--- src/rtl/fp_divider.sv ---
// fp_divider: sequential FP32 divider, restoring mantissa divide, 1 bit/cycle.
// Define FP_DIVIDER_RNE_EN for round-to-nearest-even; default truncates.
module fp_divider #(
  parameter int EXP_BIAS = 127,
  parameter int QBITS    = 26
) (
  input  logic        clk,
  input  logic        rst,
  input  logic        start,
  input  logic [31:0] A,
  input  logic [31:0] B,
  output logic        busy,
  output logic        done,
  output logic [31:0] Q,
  output logic        div_by_zero,
  output logic        invalid
);

  localparam int CW = $clog2(QBITS);

  typedef enum logic [2:0] {
    S_IDLE,
    S_UNPACK,
    S_DIVIDE,
    S_ROUND,
    S_DONE
  } state_t;

  state_t             r_state;
  logic               r_ph;
  logic [31:0]        r_a;
  logic [31:0]        r_b;
  logic               r_sign;
  logic signed [9:0]  r_exp;
  logic [23:0]        r_mb;
  logic [24:0]        r_rem;
  logic [QBITS-1:0]   r_q;
  logic [CW-1:0]      r_cnt;
  logic               r_a_nan, r_a_inf, r_a_zero;
  logic               r_b_nan, r_b_inf, r_b_zero;

  logic               w_ge;
  logic [24:0]        w_sub;
  logic               w_hi;
  logic signed [9:0]  w_exp_adj;
  logic signed [9:0]  w_exp_f;
  logic [22:0]        w_frac;
  logic [31:0]        w_res;
  logic               w_inv;

  assign w_ge  = r_rem >= {1'b0, r_mb};
  assign w_sub = r_rem - {1'b0, r_mb};
  assign w_hi  = r_q[QBITS-1];
  assign w_inv = r_a_nan | r_b_nan |
                 (r_a_zero & r_b_zero) |
                 (r_a_inf & r_b_inf);

  always_comb begin
    w_exp_adj = w_hi ? r_exp : r_exp - 10'sd1;
    w_exp_f   = w_exp_adj;
    w_frac    = '0;
`ifdef FP_DIVIDER_RNE_EN
    begin
      logic [23:0] v_sig;
      logic        v_g, v_s, v_inc;
      logic [24:0] v_sum;
      v_sig = w_hi ? r_q[QBITS-1 -: 24] : r_q[QBITS-2 -: 24];
      v_g   = w_hi ? r_q[QBITS-25] : r_q[QBITS-26];
      v_s   = (w_hi & r_q[QBITS-26]) | (|r_rem);
      v_inc = v_g & (v_s | v_sig[0]);
      v_sum = {1'b0, v_sig} + {24'd0, v_inc};
      // Carry out means the significand rolled over to 1.000...
      if (v_sum[24]) begin
        w_frac  = v_sum[23:1];
        w_exp_f = w_exp_adj + 10'sd1;
      end else begin
        w_frac  = v_sum[22:0];
      end
    end
`else
    w_frac = w_hi ? r_q[QBITS-2 -: 23] : r_q[QBITS-3 -: 23];
`endif
    if (w_exp_f >= 10'sd255)
      w_res = {r_sign, 8'hFF, 23'd0};
    else if (w_exp_f <= 10'sd0)
      w_res = {r_sign, 31'd0};
    else
      w_res = {r_sign, w_exp_f[7:0], w_frac};
  end

  always_ff @(posedge clk) begin
    if (rst) begin
      r_state     <= S_IDLE;
      r_ph        <= 1'b0;
      r_a         <= '0;
      r_b         <= '0;
      r_sign      <= 1'b0;
      r_exp       <= '0;
      r_mb        <= '0;
      r_rem       <= '0;
      r_q         <= '0;
      r_cnt       <= '0;
      r_a_nan     <= 1'b0;
      r_a_inf     <= 1'b0;
      r_a_zero    <= 1'b0;
      r_b_nan     <= 1'b0;
      r_b_inf     <= 1'b0;
      r_b_zero    <= 1'b0;
      busy        <= 1'b0;
      done        <= 1'b0;
      Q           <= '0;
      div_by_zero <= 1'b0;
      invalid     <= 1'b0;
    end else begin
      case (r_state)
        S_IDLE: begin
          done <= 1'b0;
          if (start) begin
            r_a     <= A;
            r_b     <= B;
            r_ph    <= 1'b0;
            busy    <= 1'b1;
            r_state <= S_UNPACK;
          end
        end
        S_UNPACK: begin
          // Phase 0 splits fields, phase 1 classifies.
          if (!r_ph) begin
            r_ph     <= 1'b1;
            r_sign   <= r_a[31] ^ r_b[31];
            r_exp    <= $signed({2'b00, r_a[30:23]})
                      - $signed({2'b00, r_b[30:23]})
                      + 10'(EXP_BIAS);
            r_rem    <= {1'b0, 1'b1, r_a[22:0]};
            r_mb     <= {1'b1, r_b[22:0]};
            r_a_zero <= r_a[30:23] == 8'h00;
            r_b_zero <= r_b[30:23] == 8'h00;
            r_a_nan  <= (r_a[30:23] == 8'hFF) & (|r_a[22:0]);
            r_b_nan  <= (r_b[30:23] == 8'hFF) & (|r_b[22:0]);
            r_a_inf  <= (r_a[30:23] == 8'hFF) & ~(|r_a[22:0]);
            r_b_inf  <= (r_b[30:23] == 8'hFF) & ~(|r_b[22:0]);
          end else begin
            r_ph    <= 1'b0;
            r_cnt   <= '0;
            r_q     <= '0;
            r_state <= S_DONE;
            if (w_inv) begin
              Q           <= 32'h7FC00000;
              invalid     <= 1'b1;
              div_by_zero <= 1'b0;
            end else if (r_a_inf | r_b_zero) begin
              Q           <= {r_sign, 8'hFF, 23'd0};
              invalid     <= 1'b0;
              div_by_zero <= r_b_zero;
            end else if (r_a_zero | r_b_inf) begin
              Q           <= {r_sign, 31'd0};
              invalid     <= 1'b0;
              div_by_zero <= 1'b0;
            end else begin
              r_state     <= S_DIVIDE;
            end
            if (w_inv | r_a_inf | r_b_zero | r_a_zero | r_b_inf) begin
              busy <= 1'b0;
              done <= 1'b1;
            end
          end
        end
        S_DIVIDE: begin
          r_rem <= w_ge ? (w_sub << 1) : (r_rem << 1);
          r_q   <= {r_q[QBITS-2:0], w_ge};
          r_cnt <= r_cnt + 1'b1;
          if (r_cnt == CW'(QBITS-1))
            r_state <= S_ROUND;
        end
        S_ROUND: begin
          Q           <= w_res;
          invalid     <= 1'b0;
          div_by_zero <= 1'b0;
          busy        <= 1'b0;
          done        <= 1'b1;
          r_state     <= S_DONE;
        end
        S_DONE: begin
          done    <= 1'b0;
          r_state <= S_IDLE;
        end
        default: r_state <= S_IDLE;
      endcase
    end
  end

endmodule
--- config.mk ---
export PLATFORM = ihp-sg13g2
export DESIGN_NAME = fp_divider
export DESIGN_NICKNAME = d
export VERILOG_FILES = /design/src/rtl/fp_divider.sv
export SDC_FILE = /design/constraint.sdc
export NUM_CORES = 1
export LEC_CHECK = 0
export BUFFER_PORTS_ARGS = -buffer_cell sg13g2_buf_4
export CAP_MARGIN = 20
export CORE_AREA = 18 18 366 230
export CTS_CLUSTER_SIZE = 6
export DETAILED_ROUTE_END_ITERATION = 12
export DIE_AREA = 0 0 384 248
export PLACE_DENSITY_LB_ADDON = 0.2
export SKIP_CTS_REPAIR_TIMING = 1
export SYNTH_ARGS = -nofsm -noshare
export SYNTH_HDL_FRONTEND = slang
export SYNTH_SLANG_ARGS = --single-unit
--- constraint.sdc ---
create_clock -name clk -period 5.6 [get_ports clk]
set_input_delay 0.84 -clock clk [delete_from_list [all_inputs] [get_ports clk]]
set_output_delay 0.84 -clock clk [all_outputs]
set_load 0.005 [all_outputs]
==> results of run 1 <==
-- placed cells by master (no fill, tap or decap) --
cell	n
sg13g2_buf_16	49
sg13g2_and4_1	4
sg13g2_xor2_1	20
sg13g2_nand2_2	1
sg13g2_nor3_1	24
sg13g2_and3_1	4
sg13g2_nor4_2	1
sg13g2_nor4_1	22
sg13g2_buf_8	1
sg13g2_xnor2_1	42
sg13g2_mux2_1	35
sg13g2_buf_1	102
sg13g2_o21ai_1	67
sg13g2_a21o_1	13
sg13g2_nor3_2	1
sg13g2_or2_2	2
sg13g2_and2_1	7
sg13g2_inv_1	36
sg13g2_nand2b_2	1
sg13g2_tiehi	201
sg13g2_a221oi_1	18
sg13g2_dfrbpq_1	201
sg13g2_mux2_2	1
sg13g2_nand4_1	12
sg13g2_a21oi_1	158
sg13g2_nor2b_1	33
sg13g2_buf_4	102
sg13g2_nor2_1	118
sg13g2_or2_1	6
sg13g2_and4_2	1
sg13g2_nand3_1	27
sg13g2_nand2_1	254
sg13g2_nand2b_1	24
sg13g2_nand3b_1	8
sg13g2_or3_1	2
sg13g2_a22oi_1	59
-- worst paths after layout --
path	slack (ns)	end	depth (start not counted)
setup / recovery	2.60	r_rem[8]	14
hold / removal	0.31	r_mb[17]	2
setup reg to reg	2.60	r_rem[8]	14
hold reg to reg	0.31	r_mb[17]	2
-- sequential cells by signal, indices dropped and copies added, names as in the netlist, 5 cells and up --
register	cells
r_exp	10
Q	32
r_q	26
r_a	32
r_b	32
r_cnt	5
r_rem	25
r_mb	24
-- through the flow --
step	power, mW	cell area (um^2)	worst slack (ns)
global route	6.24	25100	2.34
detailed placement	4.09	22900	2.61
global placement	4.08	22900	2.72
finish	5.90	25100	2.60
CTS	5.94	25100	2.61
floorplan	3.77	21600	3.73
-- final cells by class --
class	count	area (um^2)	share of cell area, %
Tie cell	201	1460	5.80
Clock buffer	50	2250	8.94
Sequential cell	201	9850	39.2
Multi-Input combinational cell	965	9170	36.5
Timing Repair Buffer	204	2220	8.83
Inverter	36	196	0.780
-- synthesized netlist by cell type (27+ instances only) --
| library cell | n |
|---|---|
| sg13g2_nand3_1 | 27 |
| sg13g2_inv_1 | 36 |
| sg13g2_a22oi_1 | 59 |
| sg13g2_nand2_1 | 254 |
| sg13g2_nor2_1 | 118 |
| sg13g2_buf_1 | 86 |
| sg13g2_a21oi_1 | 158 |
| sg13g2_xnor2_1 | 42 |
| sg13g2_o21ai_1 | 67 |
| sg13g2_nor2b_1 | 33 |
| sg13g2_mux2_1 | 35 |
| sg13g2_dfrbpq_1 | 201 |
-- report_power, final --
group	switching [mW]	internal [mW]
Clock	0.544	1.28
Sequential	0.140	2.23
Combinational	1.03	0.669
-- critical path, cell delays in order (launching register included) --
cell	delay (ns)
sg13g2_dfrbpq_1	0.19
sg13g2_nand2b_2	0.13
sg13g2_o21ai_1	0.17
sg13g2_a221oi_1	0.24
sg13g2_a21o_1	0.19
sg13g2_a221oi_1	0.50
sg13g2_nand4_1	0.29
sg13g2_and4_1	0.15
sg13g2_a21o_1	0.18
sg13g2_buf_1	0.18
sg13g2_buf_1	0.17
sg13g2_buf_1	0.19
sg13g2_and2_1	0.12
sg13g2_xnor2_1	0.09
sg13g2_a21oi_1	0.08
-- per-layer routing --
| metal | up-vias | share of wire, % | global-route usage [%] |
|---|---|---|---|
| Metal1 | 5118 | - | - |
| Metal2 | 4168 | 50 | 13.4 |
| Metal3 | 78 | 49 | 10.8 |
| Metal4 | 0 | 0.81 | 0.00446 |
| Metal5 | - | 0 | 0 |
-- logic make-up after synthesis --
group | count (synthesis)
mux | 36
flops | 201
buf+inv | 143
compound gates | 315
xor+xnor | 62
other cells | 1
simple gates | 552
==> results.txt, run 1 <==
The number of nets with antenna violations after routing is 0. Of all cell types, the one taking the most synthesized area is sg13g2_dfrbpq_1. The minimum clock period after layout is 3.00 ns. The HPWL reported at the end of detailed placement is 33700 um.

The count of yosys warnings during synthesis is 1. The residual overflow from global routing came out at 0. The number of iterations in the first detailed-routing pass is 4. The clock insertion delay at the later pin of the skew report came out at 0.27 ns. The core outline area came out at about 0.072 mm^2.

The maximum number of pins on one net before global-route repair is 9. Setup repair after global routing left no endpoint under its margin. The startpoint of the most critical register-to-register path is r_rem[0].

The most critical setup path has its startpoint at r_rem[0]. The achievable frequency came out at about 0.33 GHz. The well-tap cell count is 0. The minimum hold slack is 0.307 ns. The most used flip-flop cell after synthesis is sg13g2_dfrbpq_1. The number of CTS-inserted buffers is 43. The run finished with clean final reports.

Sorting the synthesized cells by area gives the leading types as sg13g2_dfrbpq_1, sg13g2_nand2_1, sg13g2_a21oi_1. The setup path with the least slack is of type register to register. The worst clock skew is 0.00715 ns. The die is roughly 250 um tall. The worst setup path is launched from a register. The violation count after the first detailed-routing iteration is between 400 and 500.

The non-filler instance count after layout came out at 1657. The max-fanout violation count is 0. The overall routing resource usage came out at between 5 and 6%. Of the total synthesized cell area, the portion taken by AND, OR, NAND and NOR gates is 22.4%. The total length of routed wires is 42800 um. The worst IR drop on VDD is 0.00286 V. The worst min-delay path class is register to register.

The initial antenna violation count is 0. The master cell of the clock root buffer is sg13g2_buf_16. The final routed wire length divided by cell count is 25.8 um.

The post-synth design cell area is 0.0201 mm^2. The standby leakage power came out at 3070 nW. At the pin with the least slew margin, the transition time is 0.719 ns. The post-synthesis sequential element count is around 200.

Setup violations remaining at the end of the flow were counted as 0. The deepest clock path buffer count is 3. The count of standard-cell rows came out at 55. At the end of routability-driven placement, the weighted congestion stood at 0.475. For this design the ratio of total power to cell area is roughly 230 mW/mm^2. Dividing the synthesized area by the synthesized cell count gives about 15 um^2. TritonCTS built the clock tree. In this run the most critical hold path is launched from r_b[17].

The detailed router put a total of between 20000 and 25000 um of wire on Metal2. The category of the worst setup path capture point is a register. The xor/xnor share of the synthesized area is 4.47%.

The biggest fanout along the worst timing path is 8. The area share of the largest cell type after synthesis came out at 48.9%. STA puts the critical path data required time at 5.74 ns.

For the worst setup path, the data arrival time is 3.14 ns. The total number of vias came out at 9364. The max-slew headroom at the worst pin is 71.3%. The ratio of routed vias to standard cells came out at ~5.7. For this design, the sink count on the clock tree is 201. The complex-gate fraction of the synthesized area came out at 15.4%. The count of buffers from port buffering came out at around 100. The number of hold-slack violations in the final timing report is 0. The ratio of cells with drive above 1 in the final layout came out at under 10%. By area, the combinational part of the netlist is dominated by simple AND/OR/NAND/NOR gates. The register clock-pin slew on the reported worst setup and hold paths came out at 0.02 ns. After technology mapping, the gate count stands at roughly 1300.

The H-tree level count is 3. The floorplan step defined a die boundary enclosing around 0.095 mm^2. The fraction of synthesized area in multiplexers came out at 3.25%.

The x dimension of the die came out at 384 um. The first-pass GRT wire length is between 60000 and 70000 um. The number of global-route vias before repair was 10100. The final count of pins violating max slew was 0. The number of maximum-capacitance constraint violations came out at 0.

The routed design uses around 350 um of Metal4 wire. The post-layout net count came out at between 1500 and 2000. The share of the cycle needed by the critical path after routing came out at a little over half.

In this run, distinct cell masters in the synthesized netlist total 38. The layout filler cell count came out at 4722. The count of inserted antenna diode cells is 0.

The share of the yosys chip area belonging to registers is between 40% and 50%. The number of I/O pins came out at 103. In the routed design, unresolved DRC markers number 0. The initial utilization of the core area, before any placement, comes to 27.9%. The total negative slack for setup checks came out at 0 ns.

The area growth from synthesis to layout is 24.8%. Wire segments on Metal3 add up to 21100 um in the final route. The cell count after placement is around 1600. At the end of the flow the core is filled with cells to 34.8%.
Note: power is estimated with default switching activity, not from simulation.
==> run 2: changes to the inputs <==
clock period = 2.91 ns   (was 5.6 ns; I/O delays follow)
==> run 2 against run 1 <==
Worst setup slack got worse by 2.2 ns. Highest routed layer unchanged. Critical endpoint is now r_rem[20]. Largest power group unchanged. Critical path depth fell by 2. Wire length rose by 2.0%. Global-route usage rose by 0.065 points. Largest cell class unchanged.
==> results.txt, run 2 (synthesis gave the netlist of run 1 again) <==
The flow ran to the end, and the final reports show no timing, DRC or antenna violations. The first global-routing pass estimated 68600 um of wire. The area occupied by registers came out at 0.00985 mm^2.

The library cell used most frequently in the layout, excluding fill and tap cells, is sg13g2_nand2_1. Leaving out fill and tap cells, the most frequent cells in the layout are sg13g2_nand2_1, sg13g2_dfrbpq_1, sg13g2_tiehi. For this design the ratio of total power to cell area is 451 mW/mm^2. The wire-length estimate of the detail-placed layout is 34300 um. The die area came out at 0.0952 mm^2.

After the flow finishes, the layout carries non-filler instances totaling 1670. The clock drives 201 sinks. The final routed wire length divided by cell count came out at 26.1 um. The total number of vias is roughly 9500. The well-tap cell count is 0. The core region is approximately 0.072 mm^2. The final count of negative-setup-slack endpoints came out at 0.

The master cell of the clock root buffer is sg13g2_buf_16. Setup repair after global routing left no endpoint under its margin. The placed cell area is 0.0230 mm^2.

The final cell utilization of the core is between 30% and 40%. The number of iterations in the first detailed-routing pass came out at 4. The number of global-route vias before repair came out at around 10000. The transition at the pin with the smallest max-transition slack came out at 0.518 ns. The achievable frequency came out at roughly 0.40 GHz.

Along the worst path, the maximum fanout reaches 8. The max-fanout violation count came out at 0. In this run, placement finished with an instance count of ~1600. Wires add up to around 44000 um. The number of hold-slack violations in the final timing report is 0. The standby leakage power came out at 3060 nW. STA classifies the critical path endpoint as a register. Relative to the synthesized area, the layout overhead comes to 25.3%. The final count of pins violating max slew came out at 0. TritonCTS built the clock tree. The area taken by multi-input logic gates is 0.00917 mm^2. Fill cells in the final layout number ~4700. The initial antenna violation count was 0. The count of standard-cell rows is 55. After detailed routing, the number of remaining DRC violations is 0. On the critical path, the stage with the largest delay is an instance of sg13g2_a221oi_1.

The x dimension of the die is 384 um. The worst path arrival time came out at ~2.6 ns. The startpoint type of the worst setup path is a register.

The ratio of routed vias to standard cells is 5.67. By startpoint and endpoint, the worst setup path is classified as register to register. Clock-pin slew was measured on the worst setup and hold paths at 0.02 ns. The share of the cycle needed by the critical path after routing came out at a little under nine tenths. Max-cap violations in this run came to 0.

The total negative slack for setup checks is 0 ns. The overall routing resource usage came out at under 10%. The count of nets left with antenna violations once routing finished came out at 0. The largest registers in the layout are Q: 32 flops, r_a: 32 flops, r_b: 32 flops. Among the stages of the critical path, the cell type that occurs most often is sg13g2_o21ai_1. The maximum number of pins on one net before global-route repair came out at 9.

The deepest clock path buffer count is 3. For this run the aggregate overflow at the end of global routing stands at 0. The number of CTS-inserted buffers is 43. The min-delay analysis places its worst path in the category register to register. The initial core utilization is 27.9%. The max-slew headroom at the worst pin came out at 79.4%.

The count of buffers from port buffering came out at 102. The clock insertion delay at the later pin of the skew report is between 0.2 and 0.3 ns. The number of I/O pins came out at 103. On the final layout, the worst clock skew is 0.00885 ns. Walking the worst path, the cells encountered are nand2b_2, o21ai_1, a221oi_1, a21o_1, a221oi_1, nand4_1, and4_1, a21o_1, buf_1, o21ai_1, xnor2_1, o21ai_1. In this design, the stage delay of the slowest critical-path cell is 0.32 ns. The violation count after the first detailed-routing iteration came out at 331.

The final weighted congestion of routability-driven global placement is 0.470. The post-route netlist has 9.76% of its cells at a drive strength greater than 1. The vertical die dimension is 248 um. The minimum hold slack is 0.307 ns. The worst IR drop on VDD came out at 0.00784 V. The H-tree was split into 3 levels. 0 antenna diodes ended up in the layout. The required time of the worst setup path is about 3.0 ns. The minimum clock period after layout came out at around 2.5 ns. The finished layout cell area came out at 0.0252 mm^2.

The post-layout net count is 1732.
run 2: worst max-delay path: cells and delay by family (launching register included):
kind                      cells  cell delay (ns)
AOI/OAI and AO/OA             7             1.36
DFF                           1             0.19
and+or+nand+nor               3             0.52
xor gates and xnor gates      1             0.08
buffers and inverters         1             0.18
run 2: path summary, 6_finish.rpt:
check | from | to | slack (ns) | depth (start not counted)
worst max-delay path | r_rem[0] | r_rem[20] | 0.42 | 12
worst min-delay path | r_a_inf | r_a_inf | 0.31 | 2
worst max register to register | r_rem[0] | r_rem[20] | 0.42 | 12
worst min register to register | r_a_inf | r_a_inf | 0.31 | 2
run 2: metrics by stage:
stage / power [mW] / worst slack (ns)
finish: 11.4 / 0.422
global route: 12.1 / 0.114
CTS: 11.5 / 0.359
detailed placement: 7.94 / 0.377
global placement: 7.93 / 0.474
floorplan: 7.26 / 1.04
run 2: where the power goes:
group | switching (mW) | internal, mW
Sequential | 0.278 | 4.28
Clock | 1.03 | 2.47
Combinational | 1.98 | 1.34
run 2: layout make-up:
| cell class | instances | area share, % |
|---|---|---|
| clock buffer | 50 | 8.90 |
| multi-input combinational | 965 | 36.3 |
| sequential | 201 | 39.0 |
| tie | 201 | 5.78 |
| timing repair buffer | 217 | 9.19 |
| inverter | 36 | 0.776 |
run 2: per-layer routing:
metal   GRT usage (%)  share of wire (%)  vias up  wire, um
Metal1              -                  -     5154         -
Metal5              0                  0        -         0
Metal4        0.00446               0.83        0       362
Metal2           13.1                 49     4217     21500
Metal3           11.2                 50       90     21800
==> run 3: changes to the inputs <==
BUFFER_PORTS_ARGS = -buffer_cell sg13g2_buf_2   (was -buffer_cell sg13g2_buf_4)
==> run 3 against run 2 <==
Non-clock buffer count shrank 5. Cell count fell by 0.30%. Die area stayed put. Design area is 2.4% lower. Critical path depth is the same. Wire length decreased by 0.63%. Clock-buffer cell count did not move. Clock skew is 0.0039 ns lower. Worst hold slack got worse by 0.0092 ns. First-iteration DRC count shrank 17%. Sequential share of layout area increased by 0.94 points. Flip-flop and latch count stayed put. Largest cell class unchanged.
==> results.txt, run 3 (synthesis gave the netlist of run 1 again) <==
The cell with the largest stage delay on the worst path is sg13g2_a221oi_1. The later pin in the worst-skew pair is clocked with a latency of 0.27 ns. The number of hold-slack violations in the final timing report came out at 0. The total length of routed wires is 43300 um. The final count of pins violating max slew came out at 0. The standby leakage power is 3080 nW. The congestion estimate from routability-driven global placement came to 0.469.

The ratio of cells with drive above 1 in the final layout is 9.67%. The routed design uses roughly 22000 um of Metal3 wire. STA classifies the critical path startpoint as a register.

The core outline area is ~0.072 mm^2. STA puts the critical path data arrival time at approximately 2.7 ns. The worst setup path is captured at a register.

Leaving out fill and tap cells, the most frequent cell in the layout is sg13g2_nand2_1. Pin placement for this block handled 103 I/O pins. The floorplan step defined a die boundary enclosing 0.0952 mm^2. The master cell of the clock root buffer is sg13g2_buf_16. The final count of negative-setup-slack endpoints came out at 0. Wire segments on Metal4 add up to 413 um in the final route. The max-slew headroom at the worst pin is 64.3%.

The biggest fanout along the worst timing path came out at 8. The minimum setup slack in the final design came out at 0.382 ns. The number of maximum-capacitance constraint violations is 0. The first-pass GRT wire length came out at 67600 um. The maximum number of pins on one net before global-route repair is 9. Of the available clock period, the critical path in the final layout requires 86.9%.

In this design, the largest share of critical-path delay is due to compound AO/OA/AOI/OAI gates. The flow ran to the end, and the final reports show no timing, DRC or antenna violations. The worst min-delay path class is register to register.

The HPWL reported at the end of detailed placement is about 34000 um. The required time of the worst setup path is 3.04 ns. After detailed routing, the number of remaining DRC violations is 0. The H-tree level count is 3. The worst-case setup slack after placement came out at 0.339 ns. Traced cell by cell, the critical path runs through nand2b_2, o21ai_1, a221oi_1, a21o_1, a221oi_1, nand4_1, and4_1, a21o_1, buf_1, o21ai_1, xnor2_1, a21oi_1. For the pin with the worst max-slew slack, the measured transition is 0.896 ns. The worst IR drop on VDD came out at ~0.02 V. After detailed routing, the number of vias per cell comes to 5.61.

The critical path is of the register to register type. The number of nets with antenna violations after routing is 0. The total routed wire length on the Metal2 layer is 21200 um. The minimum clock period after layout is 2.53 ns. Measured along the y axis, the die boundary spans 248 um. The number of buffer and inverter instances along the worst setup path is 1. The initial core utilization came out at 27.9%. The power after layout came out at 11.3 mW. The largest registers in the layout are Q: 32 flops, r_a: 32 flops, r_b: 32 flops. The initial antenna violation count came out at 0. The number of CTS-inserted buffers is 43. The post-layout net count came out at roughly 1700.

The well-tap cell count came out at 0. The achievable frequency came out at 0.396 GHz. The power per cell area is 460 mW/mm^2. The total number of clock tree sinks came out at between 200 and 250. The total negative slack for setup checks came out at 0 ns.

The count of standard-cell rows is 55. The repair_antennas step left the layout with diodes totalling 0. TritonCTS built the clock tree. The maximum single-stage delay on the critical path came out at 0.30 ns. The max-fanout violation count is 0.

The final routed wire length divided by cell count came out at 26.0 um. The number of global-route vias before repair is 10100. On the final layout, the worst hold slack is 0.298 ns. The library cells used most frequently in the layout, excluding fill and tap cells, are sg13g2_nand2_1, sg13g2_dfrbpq_1, sg13g2_tiehi.

The violation count after the first detailed-routing iteration came out at 276. Relative to the synthesized area, the layout overhead comes to 22.3%. The overall routing resource usage is 6.00%. The final cell utilization of the core is between 30% and 40%. Setup repair after global routing left no endpoint under its margin.

The x dimension of the die is 384 um. The deepest clock path buffer count came out at 3. The residual overflow from global routing came out at 0. The pre-antenna-repair detailed-routing pass consisted of 4 iterations. The register clock-pin slew on the reported worst setup and hold paths is 0.02 ns.

The count of buffers from port buffering came out at between 100 and 150. The worst clock skew is 0.00498 ns. For this block, the via count after detailed routing is 9347.
-- run 3: path summary, 6_finish.rpt --
path / from / endpoint / slack (ns) / cells past startpoint
worst max-delay path: r_rem[0] / r_rem[5] / 0.38 / 12
worst min-delay path: busy / busy / 0.30 / 2
worst max register to register: r_rem[0] / r_rem[5] / 0.38 / 12
worst min register to register: busy / busy / 0.30 / 2
-- run 3: final cells by class --
class                      count  area [um^2]
clock buffer                  50         2250
fill                        4763        47600
inverter                      36          196
multi-input combinational    965         9170
sequential                   201         9850
tie                          201         1460
timing repair buffer         212         1730
-- run 3: metal layers --
metal   share of wire, %  GRT usage (%)  vias to the layer above
Metal1                 -              -                     5132
Metal2                49           12.9                     4129
Metal3                50           11.2                       86
Metal4              0.95              0                        0
Metal5                 0              0                        -
-- run 3: stage by stage --
stage,instance area [um^2],cells
global route,24600,1665
finish,24600,1665
detailed placement,22400,1615
global placement,22400,1615
CTS,24600,1665
floorplan,21600,1510
-- run 3: power by group --
part           switching [mW]  internal, mW
Clock                    1.04          2.47
Sequential              0.272          4.28
Combinational            1.99          1.28
-- run 3: tightest hold or removal path, stage by stage, from the launching register on --
cell	delay, ns
sg13g2_dfrbpq_1	0.18
sg13g2_a21oi_1	0.05
sg13g2_nor3_1	0.03
